`src/rtl/uart_tx_fifo.sv`:
```
// Buffered UART transmitter: a circular FIFO feeding a start/data/parity/stop framer.
// Frames leave back-to-back while tx_en is high and the FIFO holds data.
module uart_tx_fifo #(
  parameter int CLOCK_RATE = 50000000,
  parameter int BAUD_RATE  = 9600,
  parameter int DATA_BITS  = 8,
  parameter int PARITY     = 0,
  parameter int STOP_BITS  = 1,
  parameter int FIFO_DEPTH = 16
) (
  input  logic                          clk,
  input  logic                          rst,
  input  logic                          wr_en,
  input  logic [DATA_BITS-1:0]          wr_data,
  input  logic                          tx_en,
  input  logic                          ovf_clr,
  output logic                          full,
  output logic                          empty,
  output logic [$clog2(FIFO_DEPTH):0]   count,
  output logic                          overflow,
  output logic                          tx,
  output logic                          busy,
  output logic                          tx_done
);
  localparam int DIV    = CLOCK_RATE / BAUD_RATE;
  localparam int BAUD_W = (DIV > 1) ? $clog2(DIV) : 1;
  localparam int ADDR_W = $clog2(FIFO_DEPTH);
  localparam int CNT_W  = ADDR_W + 1;
  localparam int BIT_W  = 4;

  localparam logic [BAUD_W-1:0] BAUD_LAST = BAUD_W'(DIV - 1);
  localparam logic [BIT_W-1:0]  DATA_LAST = BIT_W'(DATA_BITS - 1);
  localparam logic [BIT_W-1:0]  STOP_LAST = BIT_W'(STOP_BITS - 1);
  localparam logic [CNT_W-1:0]  DEPTH_C   = CNT_W'(FIFO_DEPTH);

  typedef enum logic [2:0] {
    ST_IDLE,
    ST_START,
    ST_DATA,
    ST_PARITY,
    ST_STOP
  } state_t;

  // FIFO storage and bookkeeping
  logic [DATA_BITS-1:0] mem [FIFO_DEPTH];
  logic [DATA_BITS-1:0] rd_data_reg;
  logic [ADDR_W-1:0]    wr_ptr_reg;
  logic [ADDR_W-1:0]    rd_ptr_reg;
  logic [CNT_W-1:0]     count_reg;
  logic                 overflow_reg;
  logic                 wr_accept;
  logic                 pop;

  // Framer state
  state_t               state_reg, state_next;
  logic [BAUD_W-1:0]    baud_reg, baud_next;
  logic [BIT_W-1:0]     bit_reg, bit_next;
  logic [DATA_BITS-1:0] shift_reg, shift_next;
  logic                 par_reg, par_next;
  logic                 tx_reg, tx_next;
  logic                 baud_last;

  assign full      = (count_reg == DEPTH_C);
  assign empty     = (count_reg == '0);
  assign count     = count_reg;
  assign overflow  = overflow_reg;
  assign wr_accept = wr_en && !full;
  assign tx        = tx_reg;
  assign busy      = (state_reg != ST_IDLE);
  assign baud_last = (baud_reg == BAUD_LAST);

  // Storage has no reset so it maps onto block RAM; the popped word is captured with the pop.
  always_ff @(posedge clk) begin
    if (wr_accept) mem[wr_ptr_reg] <= wr_data;
    if (pop) rd_data_reg <= mem[rd_ptr_reg];
  end

  always_ff @(posedge clk or posedge rst) begin
    if (rst) begin
      wr_ptr_reg   <= '0;
      rd_ptr_reg   <= '0;
      count_reg    <= '0;
      overflow_reg <= 1'b0;
    end else begin
      if (wr_accept) wr_ptr_reg <= wr_ptr_reg + ADDR_W'(1);
      if (pop) rd_ptr_reg <= rd_ptr_reg + ADDR_W'(1);
      case ({wr_accept, pop})
        2'b10:   count_reg <= count_reg + CNT_W'(1);
        2'b01:   count_reg <= count_reg - CNT_W'(1);
        default: count_reg <= count_reg;
      endcase
      // A dropped write wins over a simultaneous clear.
      if (wr_en && full) overflow_reg <= 1'b1;
      else if (ovf_clr) overflow_reg <= 1'b0;
    end
  end

  always_comb begin
    state_next = state_reg;
    baud_next  = baud_reg + BAUD_W'(1);
    bit_next   = bit_reg;
    shift_next = shift_reg;
    par_next   = par_reg;
    tx_next    = tx_reg;
    pop        = 1'b0;
    tx_done    = 1'b0;
    case (state_reg)
      ST_IDLE: begin
        baud_next = '0;
        tx_next   = 1'b1;
        if (tx_en && !empty) begin
          pop        = 1'b1;
          state_next = ST_START;
          bit_next   = '0;
          par_next   = 1'b0;
          tx_next    = 1'b0;
        end
      end
      ST_START: begin
        if (baud_last) begin
          state_next = ST_DATA;
          baud_next  = '0;
          bit_next   = '0;
          shift_next = rd_data_reg;
          tx_next    = rd_data_reg[0];
          par_next   = rd_data_reg[0];
        end
      end
      ST_DATA: begin
        if (baud_last) begin
          baud_next = '0;
          if (bit_reg == DATA_LAST) begin
            bit_next = '0;
            if (PARITY != 0) begin
              state_next = ST_PARITY;
              tx_next    = (PARITY == 2) ? par_reg : ~par_reg;
            end else begin
              state_next = ST_STOP;
              tx_next    = 1'b1;
            end
          end else begin
            // shift_reg[0] is on the line; bit 1 goes out next
            bit_next   = bit_reg + BIT_W'(1);
            shift_next = shift_reg >> 1;
            tx_next    = shift_reg[1];
            par_next   = par_reg ^ shift_reg[1];
          end
        end
      end
      ST_PARITY: begin
        if (baud_last) begin
          state_next = ST_STOP;
          baud_next  = '0;
          bit_next   = '0;
          tx_next    = 1'b1;
        end
      end
      ST_STOP: begin
        if (baud_last) begin
          baud_next = '0;
          if (bit_reg == STOP_LAST) begin
            tx_done  = 1'b1;
            bit_next = '0;
            if (tx_en && !empty) begin
              pop        = 1'b1;
              state_next = ST_START;
              par_next   = 1'b0;
              tx_next    = 1'b0;
            end else begin
              state_next = ST_IDLE;
            end
          end else begin
            bit_next = bit_reg + BIT_W'(1);
          end
        end
      end
      default: begin
        state_next = ST_IDLE;
        tx_next    = 1'b1;
      end
    endcase
  end

  always_ff @(posedge clk or posedge rst) begin
    if (rst) begin
      state_reg <= ST_IDLE;
      baud_reg  <= '0;
      bit_reg   <= '0;
      shift_reg <= '0;
      par_reg   <= 1'b0;
      tx_reg    <= 1'b1;
    end else begin
      state_reg <= state_next;
      baud_reg  <= baud_next;
      bit_reg   <= bit_next;
      shift_reg <= shift_next;
      par_reg   <= par_next;
      tx_reg    <= tx_next;
    end
  end

endmodule
```
`config.mk`:
```
export PLATFORM = asap7
export DESIGN_NAME = uart_tx_fifo
export DESIGN_NICKNAME = d
export VERILOG_FILES = /design/src/rtl/uart_tx_fifo.sv
export SDC_FILE = /design/constraint.sdc
export NUM_CORES = 1
export LEC_CHECK = 0
export ABC_AREA = 1
export BUFFER_PORTS_ARGS = -buffer_cell BUFx3_ASAP7_75t_R
export CAP_MARGIN = 20
export CORE_UTILIZATION = 45
export CORNER = BC
export DETAILED_ROUTE_END_ITERATION = 8
export REMOVE_ABC_BUFFERS = 1
export SETUP_SLACK_MARGIN = 30.0
export SYNTH_ARGS = -nofsm -noshare
export SYNTH_HDL_FRONTEND = slang
export SYNTH_SLANG_ARGS = --single-unit
```
`constraint.sdc`:
```
# times in ps, capacitances in fF
create_clock -name clk -period 610 [get_ports clk]
set_clock_uncertainty 10 [all_clocks]
set_input_delay 91.5 -clock clk [delete_from_list [all_inputs] [get_ports clk]]
set_output_delay 91.5 -clock clk [all_outputs]
set_load 1 [all_outputs]
```
==> results of run 1 <==
## metal layers
layer  wire, um  vias up  part of all wire [%]
M6            0        0                     0
M2         1100     4485                    45
M1            -     3206                     -
M5           25        0                   1.0
M7            0        -                     0
M3         1130      320                    46
M4          179       26                   7.4
## cells by family (layout without fill, tap and decap cells)
| kind of cell | count (synthesis) | after routing | synth area share, % |
|---|---|---|---|
| adder cells (fa/ha/maj) | 2 | 2 | 0.322 |
| buffers and inverters | 121 | 124 | 6.01 |
| other | 1 | 42 | 0.0345 |
| flip-flops | 178 | 178 | 43.8 |
| AO/OA/AOI/OAI | 361 | 361 | 27.6 |
| AND/OR/NAND/NOR | 291 | 291 | 21.3 |
| XOR/XNOR | 8 | 8 | 1.01 |
## per-stage QoR
stage | worst slack, ps | cells | utilization [%] | area (um2)
after floorplan | 154 | 946 | - | 124
after global placement | 265 | 1096 | 47.1 | 130
after detailed placement | 260 | 1096 | 47.1 | 130
after CTS | 267 | 1128 | 49.4 | 136
after global routing | 240 | 1128 | 49.4 | 136
final | 249 | 1128 | 49.4 | 136
## final timing paths
check	from	to	slack [ps]
worst max-delay path	rd_ptr_reg[0]$_DFFE_PP0P_	rd_data_reg[3]$_DFFE_PP_	249
worst min-delay path	tx$_DFFE_PP1P_	tx$_DFFE_PP1P_	30
worst max register to register	rd_ptr_reg[0]$_DFFE_PP0P_	rd_data_reg[3]$_DFFE_PP_	249
worst min register to register	tx$_DFFE_PP1P_	tx$_DFFE_PP1P_	30
max in group asynchronous	rst	tx$_DFFE_PP1P_	495
min in group asynchronous	rst	shift_reg[5]$_DFFE_PP0P_	42
## Yosys cell counts, drive strengths merged (4+ instances only)
library cell	instances	area [um2]
AND2	13	1.20
BUF	57	4.80
DFFASRHQN	42	15.9
DFFHQN	136	39.7
AO21	181	15.8
OAI21	18	2.10
INV	64	2.83
OR4	4	0.408
XOR2	8	1.28
AND3	27	2.36
OA21	132	13.5
AOI21	26	3.03
NOR2	50	4.55
NAND3	6	0.962
NAND2	184	16.6
## power by group through the flow
stage | Sequential [uW] | Clock (uW) | Combinational [uW]
after CTS | 945 | 407 | 1130
after global routing | 957 | 421 | 1180
after floorplan | 965 | 0 | 981
after global placement | 962 | 0 | 1120
final | 944 | 404 | 1130
after detailed placement | 958 | 0 | 1130
## final cells by class
type	count	area, um2
clock buffer	22	4.46
clock inverter	10	1.90
fill	1432	139
inverter	64	2.84
multi-input combinational	662	63.6
sequential	178	55.6
tap	122	3.56
tie	42	1.84
timing repair buffer	28	2.45
==> summary.md, run 1 <==
| Metric | Value |
|---|---|
| CP Class | `reg2reg` |
| Ys async rst share | `23.6%` |
| Vias in the first global route | `7199` |
| Antenna cells | `0` |
| Most crowded layer after global routing | `M2` |
| Buf/Inv on CP | `2` |
| Endpoint type of the worst setup path | `flip-flop` |
| Int Pwr | `1580 uW` |
| Final Hold Vio Count | `0` |
| Worst slew margin | `33.4%` |
| Vias | `8037` |
| Core Area | `276 um2` |
| M2 usage | `22.7%` |
| H-tree depth | `4` |
| Status | `completed` |
| Total grt overflow | `0` |
| I/O Buffers | `23` |
| Worst Hold Class | `reg2reg` |
| Post-CTS Setup Inserts | `0` |
| FMAX | `2770 MHz` |
| Comb power frac | `45.6%` |
| CP startpoint kind | `flip-flop` |
| Leak | `0.0751 uW` |
| CTS root buf | `BUFx4` |
| R2R depth | `8` |
| Worst EP arrival | `400 ps` |
| Flops & latches, synth | `178` |
| Max-slew violations | `0` |
| Flop pwr share | `38.1%` |
| Cell Area, Synth | `127 um2` |
| Commonest non-fill, non-tap cell in the layout | `AO21x1` |
| Grt M4 use | `2.00%` |
| First-pass GRT wire length | `3850 um` |
| Syn Area/Cell | `0.132 um2` |
| Placer Congestion | `0.533` |
| Crit path depth | `8` |
| Worst-skew pair later-pin latency | `64 ps` |
| Top fanout value on the critical path | `67` |
| CP cell instances | `BUFx3 > INVx2 > AO21x1 > AO21x1 > AND3x1 > OAI21x1 > OAI21x1 > AOI21x1` |
| Data required time of the critical path | `649 ps` |
| Pwr Density | `18200 mW/mm2` |
| Clock sink total | `178` |
| M3 usage | `16.5%` |
| Worst path slowest cell | `INVx2` |
| CTS tree | `done` |
| Pre-Repair DR Iteration Count | `4` |
| Final WL | `2430 um` |
| Std cell rows | `61` |
| Clock transition at the registers of the reported paths | `15 ps` |
| GRT Total Usage | `8.70%` |
| DR vias/cell | `7.13` |
| Setup TNS | `0 ps` |
| Post-synth top flop | `DFFHQNx1` |
| Setup Viol. Count Final | `0` |
| Max reg flops | `128` |
| Sequential share of the synthesized area | `43.8%` |
| Detailed Place HPWL | `1550 um` |
| Die Y-Extent | `18.8 um` |
| Antenna Violating Nets Remaining | `0` |
| Clock tree buffer depth | `2` |
| Worst hold path depth | `1` |
| Most frequent cells in the layout | `181 x AO21x1, 175 x NAND2x1, 136 x DFFHQNx1` |
| Maximum VDD drop | `3.63 mV` |
| Die area | `353 um2` |
| RSZ-0062 raised after global routing | `false` |
| Total Power | `2480 uW` |
| Worst Tran Pin Value | `213 ps` |
| Post-route DRC violation count | `0` |
| Largest net degree at the start of global routing | `68` |
| Crit-path leading delay family | `buffers and inverters` |
| P&R area growth vs syn | `7.39%` |
| Initial Utilization | `46.0%` |
| Max incr delay on CP | `93 ps` |
| # IOs | `24` |
| WL/cell | `2.15 um` |
| Sw Share | `36.1%` |
| Layout cell share with drive strength beyond 1 | `23.1%` |
| Switch Pwr | `895 uW` |
| PostCTS Resize Cnt | `0` |
| Max-Cap Viols | `0` |
| Ys Warns | `1` |
| Num CTS Buffers | `17` |
| Final min period | `361 ps` |
| DRT iter0 DRCs | `135` |
| Gate Count Post-Synth | `962` |
| WHS | `30.0 ps` |
| Hold-fix buffers, CTS | `0` |
| Clock network fraction of total power | `16.3%` |
| # nets final | `1008` |
| Final Cycle Share | `59.1%` |
| Post-synth cell types | `32` |
| Chip width | `18.8 um` |
No activity file was read; power rests on OpenSTA's default activity.
==> run 2: changes to the inputs <==
PLACE_DENSITY = 0.65   (was unset)
clock period = 290 ps   (was 610 ps; I/O delays follow)
==> run 2 against run 1 <==
Fmax up 28%; sequential power up 100%; setup slack worse by 240 ps; clock power up 120%; via count up 3.8%; hold slack worse by 27 ps.
==> summary.md, run 2 (synthesized netlist as in run 1, its figures left out) <==
| Metric | Value |
|---|---|
| DRT iter0 DRCs | `151 (was 135)` |
| Status | `completed (unchanged)` |
| Placer Congestion | `0.527 (was 0.533)` |
| Std cell rows | `61 (unchanged)` |
| Commonest non-fill, non-tap cell in the layout | `AO21x1 (unchanged)` |
| WL/cell | `1.98 um (was 2.15 um)` |
| Worst Tran Pin Value | `134 ps (was 213 ps)` |
| Worst path slowest cell | `DFFASRHQNx1 (was INVx2)` |
| Max incr delay on CP | `44 ps (was 93 ps)` |
| Reg-to-Reg End | `count[3]$_DFFE_PP0P_ (was rd_data_reg[3]$_DFFE_PP_)` |
| First-pass GRT wire length | `3780 um (was 3850 um)` |
| GRT Total Usage | `8.45% (was 8.70%)` |
| Leak | `0.0836 uW (was 0.0751 uW)` |
| Max-Cap Viols | `0 (unchanged)` |
| Antenna cells | `0 (unchanged)` |
| CP startpoint kind | `flip-flop (unchanged)` |
| Vias | `8343 (was 8037)` |
| Detailed Place HPWL | `1530 um (was 1550 um)` |
| Final Cycle Share | `97.4% (was 59.1%)` |
| Crit-path leading delay family | `simple AND/OR/NAND/NOR gates (was buffers and inverters)` |
| R2R depth | `13 (was 8)` |
| H-tree depth | `4 (unchanged)` |
| Pre-Repair DR Iteration Count | `3 (was 4)` |
| Vias in the first global route | `7497 (was 7199)` |
| Worst Hold Class | `in2reg (was reg2reg)` |
| Fill cells | `1459 (was 1432)` |
| Worst EP arrival | `324 ps (was 400 ps)` |
| Final Hold Vio Count | `0 (unchanged)` |
| Post-route core utilization | `52.1% (was 49.4%)` |
| End of the critical path | `count[3]$_DFFE_PP0P_ (was rd_data_reg[3]$_DFFE_PP_)` |
| Setup Viol. Count Final | `0 (unchanged)` |
| Layout cell share with drive strength beyond 1 | `28.6% (was 23.1%)` |
| # IOs | `24 (unchanged)` |
| Chip width | `18.8 um (unchanged)` |
| Worst-skew pair later-pin latency | `69 ps (was 64 ps)` |
| Crit path depth | `13 (was 8)` |
| Worst slew margin | `58.2% (was 33.4%)` |
| Storage cell area | `55.6 um2 (unchanged)` |
| Antenna Violating Nets Remaining | `0 (unchanged)` |
| I/O Buffers | `23 (unchanged)` |
| R2R Setup Slk | `8 ps (was 249 ps)` |
| Total grt overflow | `0 (unchanged)` |
| Pwr Density | `37300 mW/mm2 (was 18200 mW/mm2)` |
| Die Y-Extent | `18.8 um (unchanged)` |
| Largest net degree at the start of global routing | `65 (was 68)` |
| FMAX | `3540 MHz (was 2770 MHz)` |
| Multi-input logic area | `63.6 um2 (unchanged)` |
| Clock sink total | `178 (unchanged)` |
| Setup TNS | `0 ps (unchanged)` |
| Num CTS Buffers | `17 (unchanged)` |
| DR vias/cell | `6.95 (was 7.13)` |
| Max-slew violations | `0 (unchanged)` |
| Buf/Inv on CP | `3 (was 2)` |
| Data required time of the critical path | `332 ps (was 649 ps)` |
| Core Area | `276 um2 (unchanged)` |
| Clock tree buffer depth | `2 (unchanged)` |
| P&R area growth vs syn | `13.1% (was 7.39%)` |
| Final min period | `282 ps (was 361 ps)` |
| Die area | `353 um2 (unchanged)` |
| Top fanout value on the critical path | `4 (was 67)` |
| Critical path origin | `count[0]$_DFFE_PP0P_ (was rd_ptr_reg[0]$_DFFE_PP0P_)` |
| Endpoint type of the worst setup path | `flip-flop (unchanged)` |
| Post-route DRC violation count | `0 (unchanged)` |
| Clock transition at the registers of the reported paths | `17 ps (was 15 ps)` |
| RSZ-0062 raised after global routing | `true (was false)` |
| Hold path start | `wr_data[5] (was tx$_DFFE_PP1P_)` |
| CP cell instances | `AND4x2 > AOI21x1 > NAND2x1 > AOI21x1 > NAND2x1 > INVx2 > FAx1 > INVx1 > FAx1 > INVx1 > AOI21x1 > OAI21x1 > NAND2x1 (was BUFx3 > INVx2 > AO21x1 > AO21x1 > AND3x1 > OAI21x1 > OAI21x1 > AOI21x1)` |
| Final WL | `2370 um (was 2430 um)` |
| CTS root buf | `BUFx4 (unchanged)` |
| Max reg flops | `128 (unchanged)` |
| # nets final | `1081 (was 1008)` |
| CP Class | `reg2reg (unchanged)` |
| Most frequent cells in the layout | `181 x AO21x1, 175 x NAND2x1, 136 x DFFHQNx1 (unchanged)` |
| CTS tree | `done (unchanged)` |
| Maximum VDD drop | `9.20 mV (was 3.63 mV)` |
| Initial Utilization | `46.0% (unchanged)` |
| Worst hold path depth | `3 (was 1)` |
| Critical R2R Launch | `count[0]$_DFFE_PP0P_ (was rd_ptr_reg[0]$_DFFE_PP0P_)` |
[run 2: worst min path at each step]
stage | end | slack (ps)
6_report | mem[7][5]$_DFFE_PP_ | 3
5_1_grt | mem[7][3]$_DFFE_PP_ | 1
4_1_cts | shift_reg[1]$_DFFE_PP0P_ | 4
3_5_place_dp | tx$_DFFE_PP1P_ | 30
3_3_place_gp | tx$_DFFE_PP1P_ | 30
2_1_floorplan | tx$_DFFE_PP1P_ | 28
[run 2: cell type report]
class | instances | area share, %
Clock inverter | 12 | 1.87
Tap cell | 122 | 2.48
Multi-Input combinational cell | 662 | 44.3
Sequential cell | 178 | 38.7
Inverter | 64 | 2.02
Tie cell | 42 | 1.28
Timing Repair Buffer | 101 | 6.28
Clock buffer | 20 | 3.04
[run 2: layer usage]
| layer | vias to the layer above | GRT usage (%) | wire (um) | part of all wire (%) |
|---|---|---|---|---|
| M7 | - | 0 | 0 | 0 |
| M6 | 0 | 0 | 0 | 0 |
| M5 | 0 | 1.58 | 25 | 1.1 |
| M4 | 26 | 1.68 | 140 | 5.9 |
| M3 | 291 | 17.2 | 1170 | 49 |
| M2 | 4674 | 20.8 | 1040 | 44 |
| M1 | 3352 | - | - | - |
[run 2: repair_timing]
action,4_1_cts,5_1_grt
pin swaps,14,12
endpoints found under the hold margin,123,0
endpoints found under the setup margin,4,32
hold buffers,13,0
cloned,0,0
setup buffers,12,8
gates resized for setup,3,2
[run 2: worst reg2reg max path, delay by kind of cell (launching register included)]
kind,cells,stage delay [ps]
and+or+nand+nor,4,76
DFF,1,44
AOI/OAI and AO/OA,4,48
buffers and inverters,3,46
adders and majority gates,2,46
[run 2: stage by stage]
step | power [uW] | std cells | hold slack (ps) | cell area [um2] | worst slack (ps)
after floorplan | 4090 | 946 | 28.3 | 124 | -166
after global placement | 4440 | 1136 | 30.1 | 134 | 0.212
after detailed placement | 4460 | 1136 | 29.9 | 134 | -3.62
after CTS | 5360 | 1193 | 3.69 | 143 | 10.8
after global routing | 5540 | 1201 | 1.13 | 144 | -3.74
final | 5360 | 1201 | 2.82 | 144 | 7.67
[run 2: power by group]
part / switching (uW) / total [uW] / internal (uW)
Clock: 417 / 884 / 467
Sequential: 286 / 1920 / 1630
Combinational: 1230 / 2560 / 1330
==> run 3: changes to the inputs <==
RECOVER_POWER = 50   (was unset)
==> run 3 against run 2 <==
Fmax up 0.15%; global-route usage unchanged; sequential power about the same; hold slack unchanged; highest routed layer unchanged; die area unchanged; via count about the same; flip-flop and latch count unchanged.
==> summary.md, run 3 (synthesized netlist as in run 1, its figures left out) <==
| Metric | Value |
|---|---|
| Status | `completed (unchanged)` |
| Clock transition at the registers of the reported paths | `17 ps (about the same)` |
| Max incr delay on CP | `44 ps (about the same)` |
| Setup Viol. Count Final | `0 (unchanged)` |
| Max-Cap Viols | `0 (unchanged)` |
| Fill cells | `1461 (was 1459)` |
| Final Hold Vio Count | `0 (unchanged)` |
| Std cell rows | `61 (unchanged)` |
| # IOs | `24 (unchanged)` |
| Setup TNS | `0 ps (unchanged)` |
| Number of non-filler instances in the completed layout | `1201 (unchanged)` |
| Hold path start | `wr_data[5] (unchanged)` |
| CP Class | `reg2reg (unchanged)` |
| Worst-skew pair later-pin latency | `69 ps (about the same)` |
| Data required time of the critical path | `332 ps (about the same)` |
| Commonest non-fill, non-tap cell in the layout | `AO21x1 (unchanged)` |
| Die Y-Extent | `18.8 um (unchanged)` |
| I/O Buffers | `23 (unchanged)` |
| Largest net degree at the start of global routing | `65 (unchanged)` |
| CP startpoint kind | `flip-flop (unchanged)` |
| Layout cell share with drive strength beyond 1 | `28.5% (was 28.6%)` |
| Antenna cells | `0 (unchanged)` |
| Critical R2R Launch | `count[2]$_DFFE_PP0P_ (was count[0]$_DFFE_PP0P_)` |
| Number of cells after detailed placement | `1136 (unchanged)` |
| Antenna Violating Nets Remaining | `0 (unchanged)` |
| GRT Total Usage | `8.45% (unchanged)` |
| R2R depth | `13 (unchanged)` |
| FMAX | `3550 MHz (was 3540 MHz)` |
| Reg-to-Reg End | `count[3]$_DFFE_PP0P_ (unchanged)` |
| Clock tree buffer depth | `2 (unchanged)` |
| Placer Congestion | `0.527 (unchanged)` |
| Final WL | `2370 um (unchanged)` |
| Leak | `0.0832 uW (was 0.0836 uW)` |
| Top sig layer | `M5 (unchanged)` |
| Detailed Place HPWL | `1530 um (unchanged)` |
| Core Area | `276 um2 (unchanged)` |
| Multi-input logic area | `63.6 um2 (about the same)` |
| Num CTS Buffers | `17 (unchanged)` |
| Chip width | `18.8 um (unchanged)` |
| Maximum VDD drop | `9.20 mV (about the same)` |
| Storage cell area | `55.6 um2 (unchanged)` |
| CTS root buf | `BUFx4 (unchanged)` |
| DRT iter0 DRCs | `153 (was 151)` |
| # nets final | `1081 (unchanged)` |
| Worst path slowest cell | `DFFASRHQNx1 (unchanged)` |
| M2 WL | `1040 um (about the same)` |
| CTS tree | `done (unchanged)` |
| Post-route DRC violation count | `0 (unchanged)` |
| WL/cell | `1.98 um (unchanged)` |
| Initial Utilization | `46.0% (unchanged)` |
| Worst EP arrival | `324 ps (about the same)` |
| R2R Setup Slk | `8 ps (about the same)` |
| Max-slew violations | `0 (unchanged)` |
| P&R area growth vs syn | `13.0% (was 13.1%)` |
| Final Cycle Share | `97.2% (was 97.4%)` |
| Endpoint type of the worst setup path | `flip-flop (unchanged)` |
| Pwr Density | `37300 mW/mm2 (about the same)` |
| Worst hold path depth | `3 (unchanged)` |
| WL M3 | `1170 um (unchanged)` |
| DR WL M4 | `137 um (was 140 um)` |
| Pre-Repair DR Iteration Count | `3 (unchanged)` |
| Worst Hold Class | `in2reg (unchanged)` |
| Vias in the first global route | `7497 (unchanged)` |
| H-tree depth | `4 (unchanged)` |
| DR vias/cell | `6.94 (was 6.95)` |
| Die area | `353 um2 (unchanged)` |
| Worst slew margin | `58.2% (unchanged)` |
| Total grt overflow | `0 (unchanged)` |
| Final min period | `282 ps (about the same)` |
| First-pass GRT wire length | `3780 um (unchanged)` |
| WHS Endpoint | `mem[7][5]$_DFFE_PP_ (unchanged)` |
| Clock sink total | `178 (unchanged)` |
| Vias | `8338 (was 8343)` |
| CP cell instances | `AND4x2 > AOI21x1 > NAND2x1 > AOI21x1 > NAND2x1 > INVx2 > FAx1 > INVx1 > FAx1 > INVx1 > AOI21x1 > OAI21x1 > NAND2x1 (unchanged)` |
| Most frequent cells in the layout | `181 x AO21x1, 176 x NAND2x1, 136 x DFFHQNx1 (was 181 x AO21x1, 175 x NAND2x1, 136 x DFFHQNx1)` |
| Worst Tran Pin Value | `134 ps (unchanged)` |
| RSZ-0062 raised after global routing | `true (unchanged)` |
| Max reg flops | `128 (unchanged)` |
| Top fanout value on the critical path | `4 (unchanged)` |
run 3: what timing repair did:
action | CTS | global route
resized for setup | 3 | 2
setup buffers | 12 | 8
endpoints found under the setup margin | 4 | 32
hold buffers | 13 | 0
cloned | 0 | 0
hold endpoints to repair | 123 | 0
pin swaps | 14 | 12
run 3: final cells by class:
class                      count  share of cell area (%)
multi-input combinational    662                    44.4
sequential                   178                    38.8
timing repair buffer         101                    6.17
clock buffer                  20                    3.04
tap                          122                    2.48
inverter                      64                    2.01
clock inverter                12                    1.87
tie                           42                    1.28
run 3: worst max-delay path, delay by kind of cell (launching register included):
family | cells | cell delay [ps]
simple gates | 4 | 75
compound gates | 4 | 46
fa+ha+maj | 2 | 46
buf+inv | 3 | 45
flops | 1 | 44
run 3: metal layers:
layer | track usage [%] | vias to the layer above
M7 | 0 | -
M5 | 1.58 | 0
M6 | 0 | 0
M1 | - | 3352
M4 | 1.68 | 26
M3 | 17.2 | 284
M2 | 20.8 | 4676
run 3: power breakdown:
| part | total (uW) | leakage [uW] | switching, uW | internal (uW) |
|---|---|---|---|---|
| clock network | 885 | 0.00546 | 418 | 467 |
| registers | 1920 | 0.0238 | 286 | 1630 |
| logic | 2550 | 0.0540 | 1230 | 1320 |
run 3: through the flow:
step / util (%) / total power, uW / hold WS [ps] / cell area (um2) / setup WS, ps
finish: 52.0 / 5350 / 2.82 / 143 / 8.10
global route: 52.0 / 5530 / 1.13 / 143 / -3.74
CTS: 51.7 / 5360 / 3.69 / 143 / 10.8
detailed placement: 48.4 / 4460 / 29.9 / 134 / -3.62
global placement: 48.4 / 4440 / 30.1 / 134 / 0.212
floorplan: - / 4090 / 28.3 / 124 / -166
run 3: how the worst max path moves through the flow:
stage | from | end | slack [ps] | cells after the start
2_1_floorplan | rd_ptr_reg[0]$_DFFE_PP0P_ | rd_data_reg[0]$_DFFE_PP_ | -166 | 7
3_3_place_gp | baud_reg[4]$_DFF_PP0_ | count[3]$_DFFE_PP0P_ | 0.2 | 16
3_5_place_dp | baud_reg[4]$_DFF_PP0_ | count[3]$_DFFE_PP0P_ | -4 | 16
4_1_cts | baud_reg[1]$_DFF_PP0_ | count[3]$_DFFE_PP0P_ | 11 | 15
5_1_grt | baud_reg[9]$_DFF_PP0_ | count[3]$_DFFE_PP0P_ | -4 | 15
6_report | count[2]$_DFFE_PP0P_ | count[3]$_DFFE_PP0P_ | 8 | 13
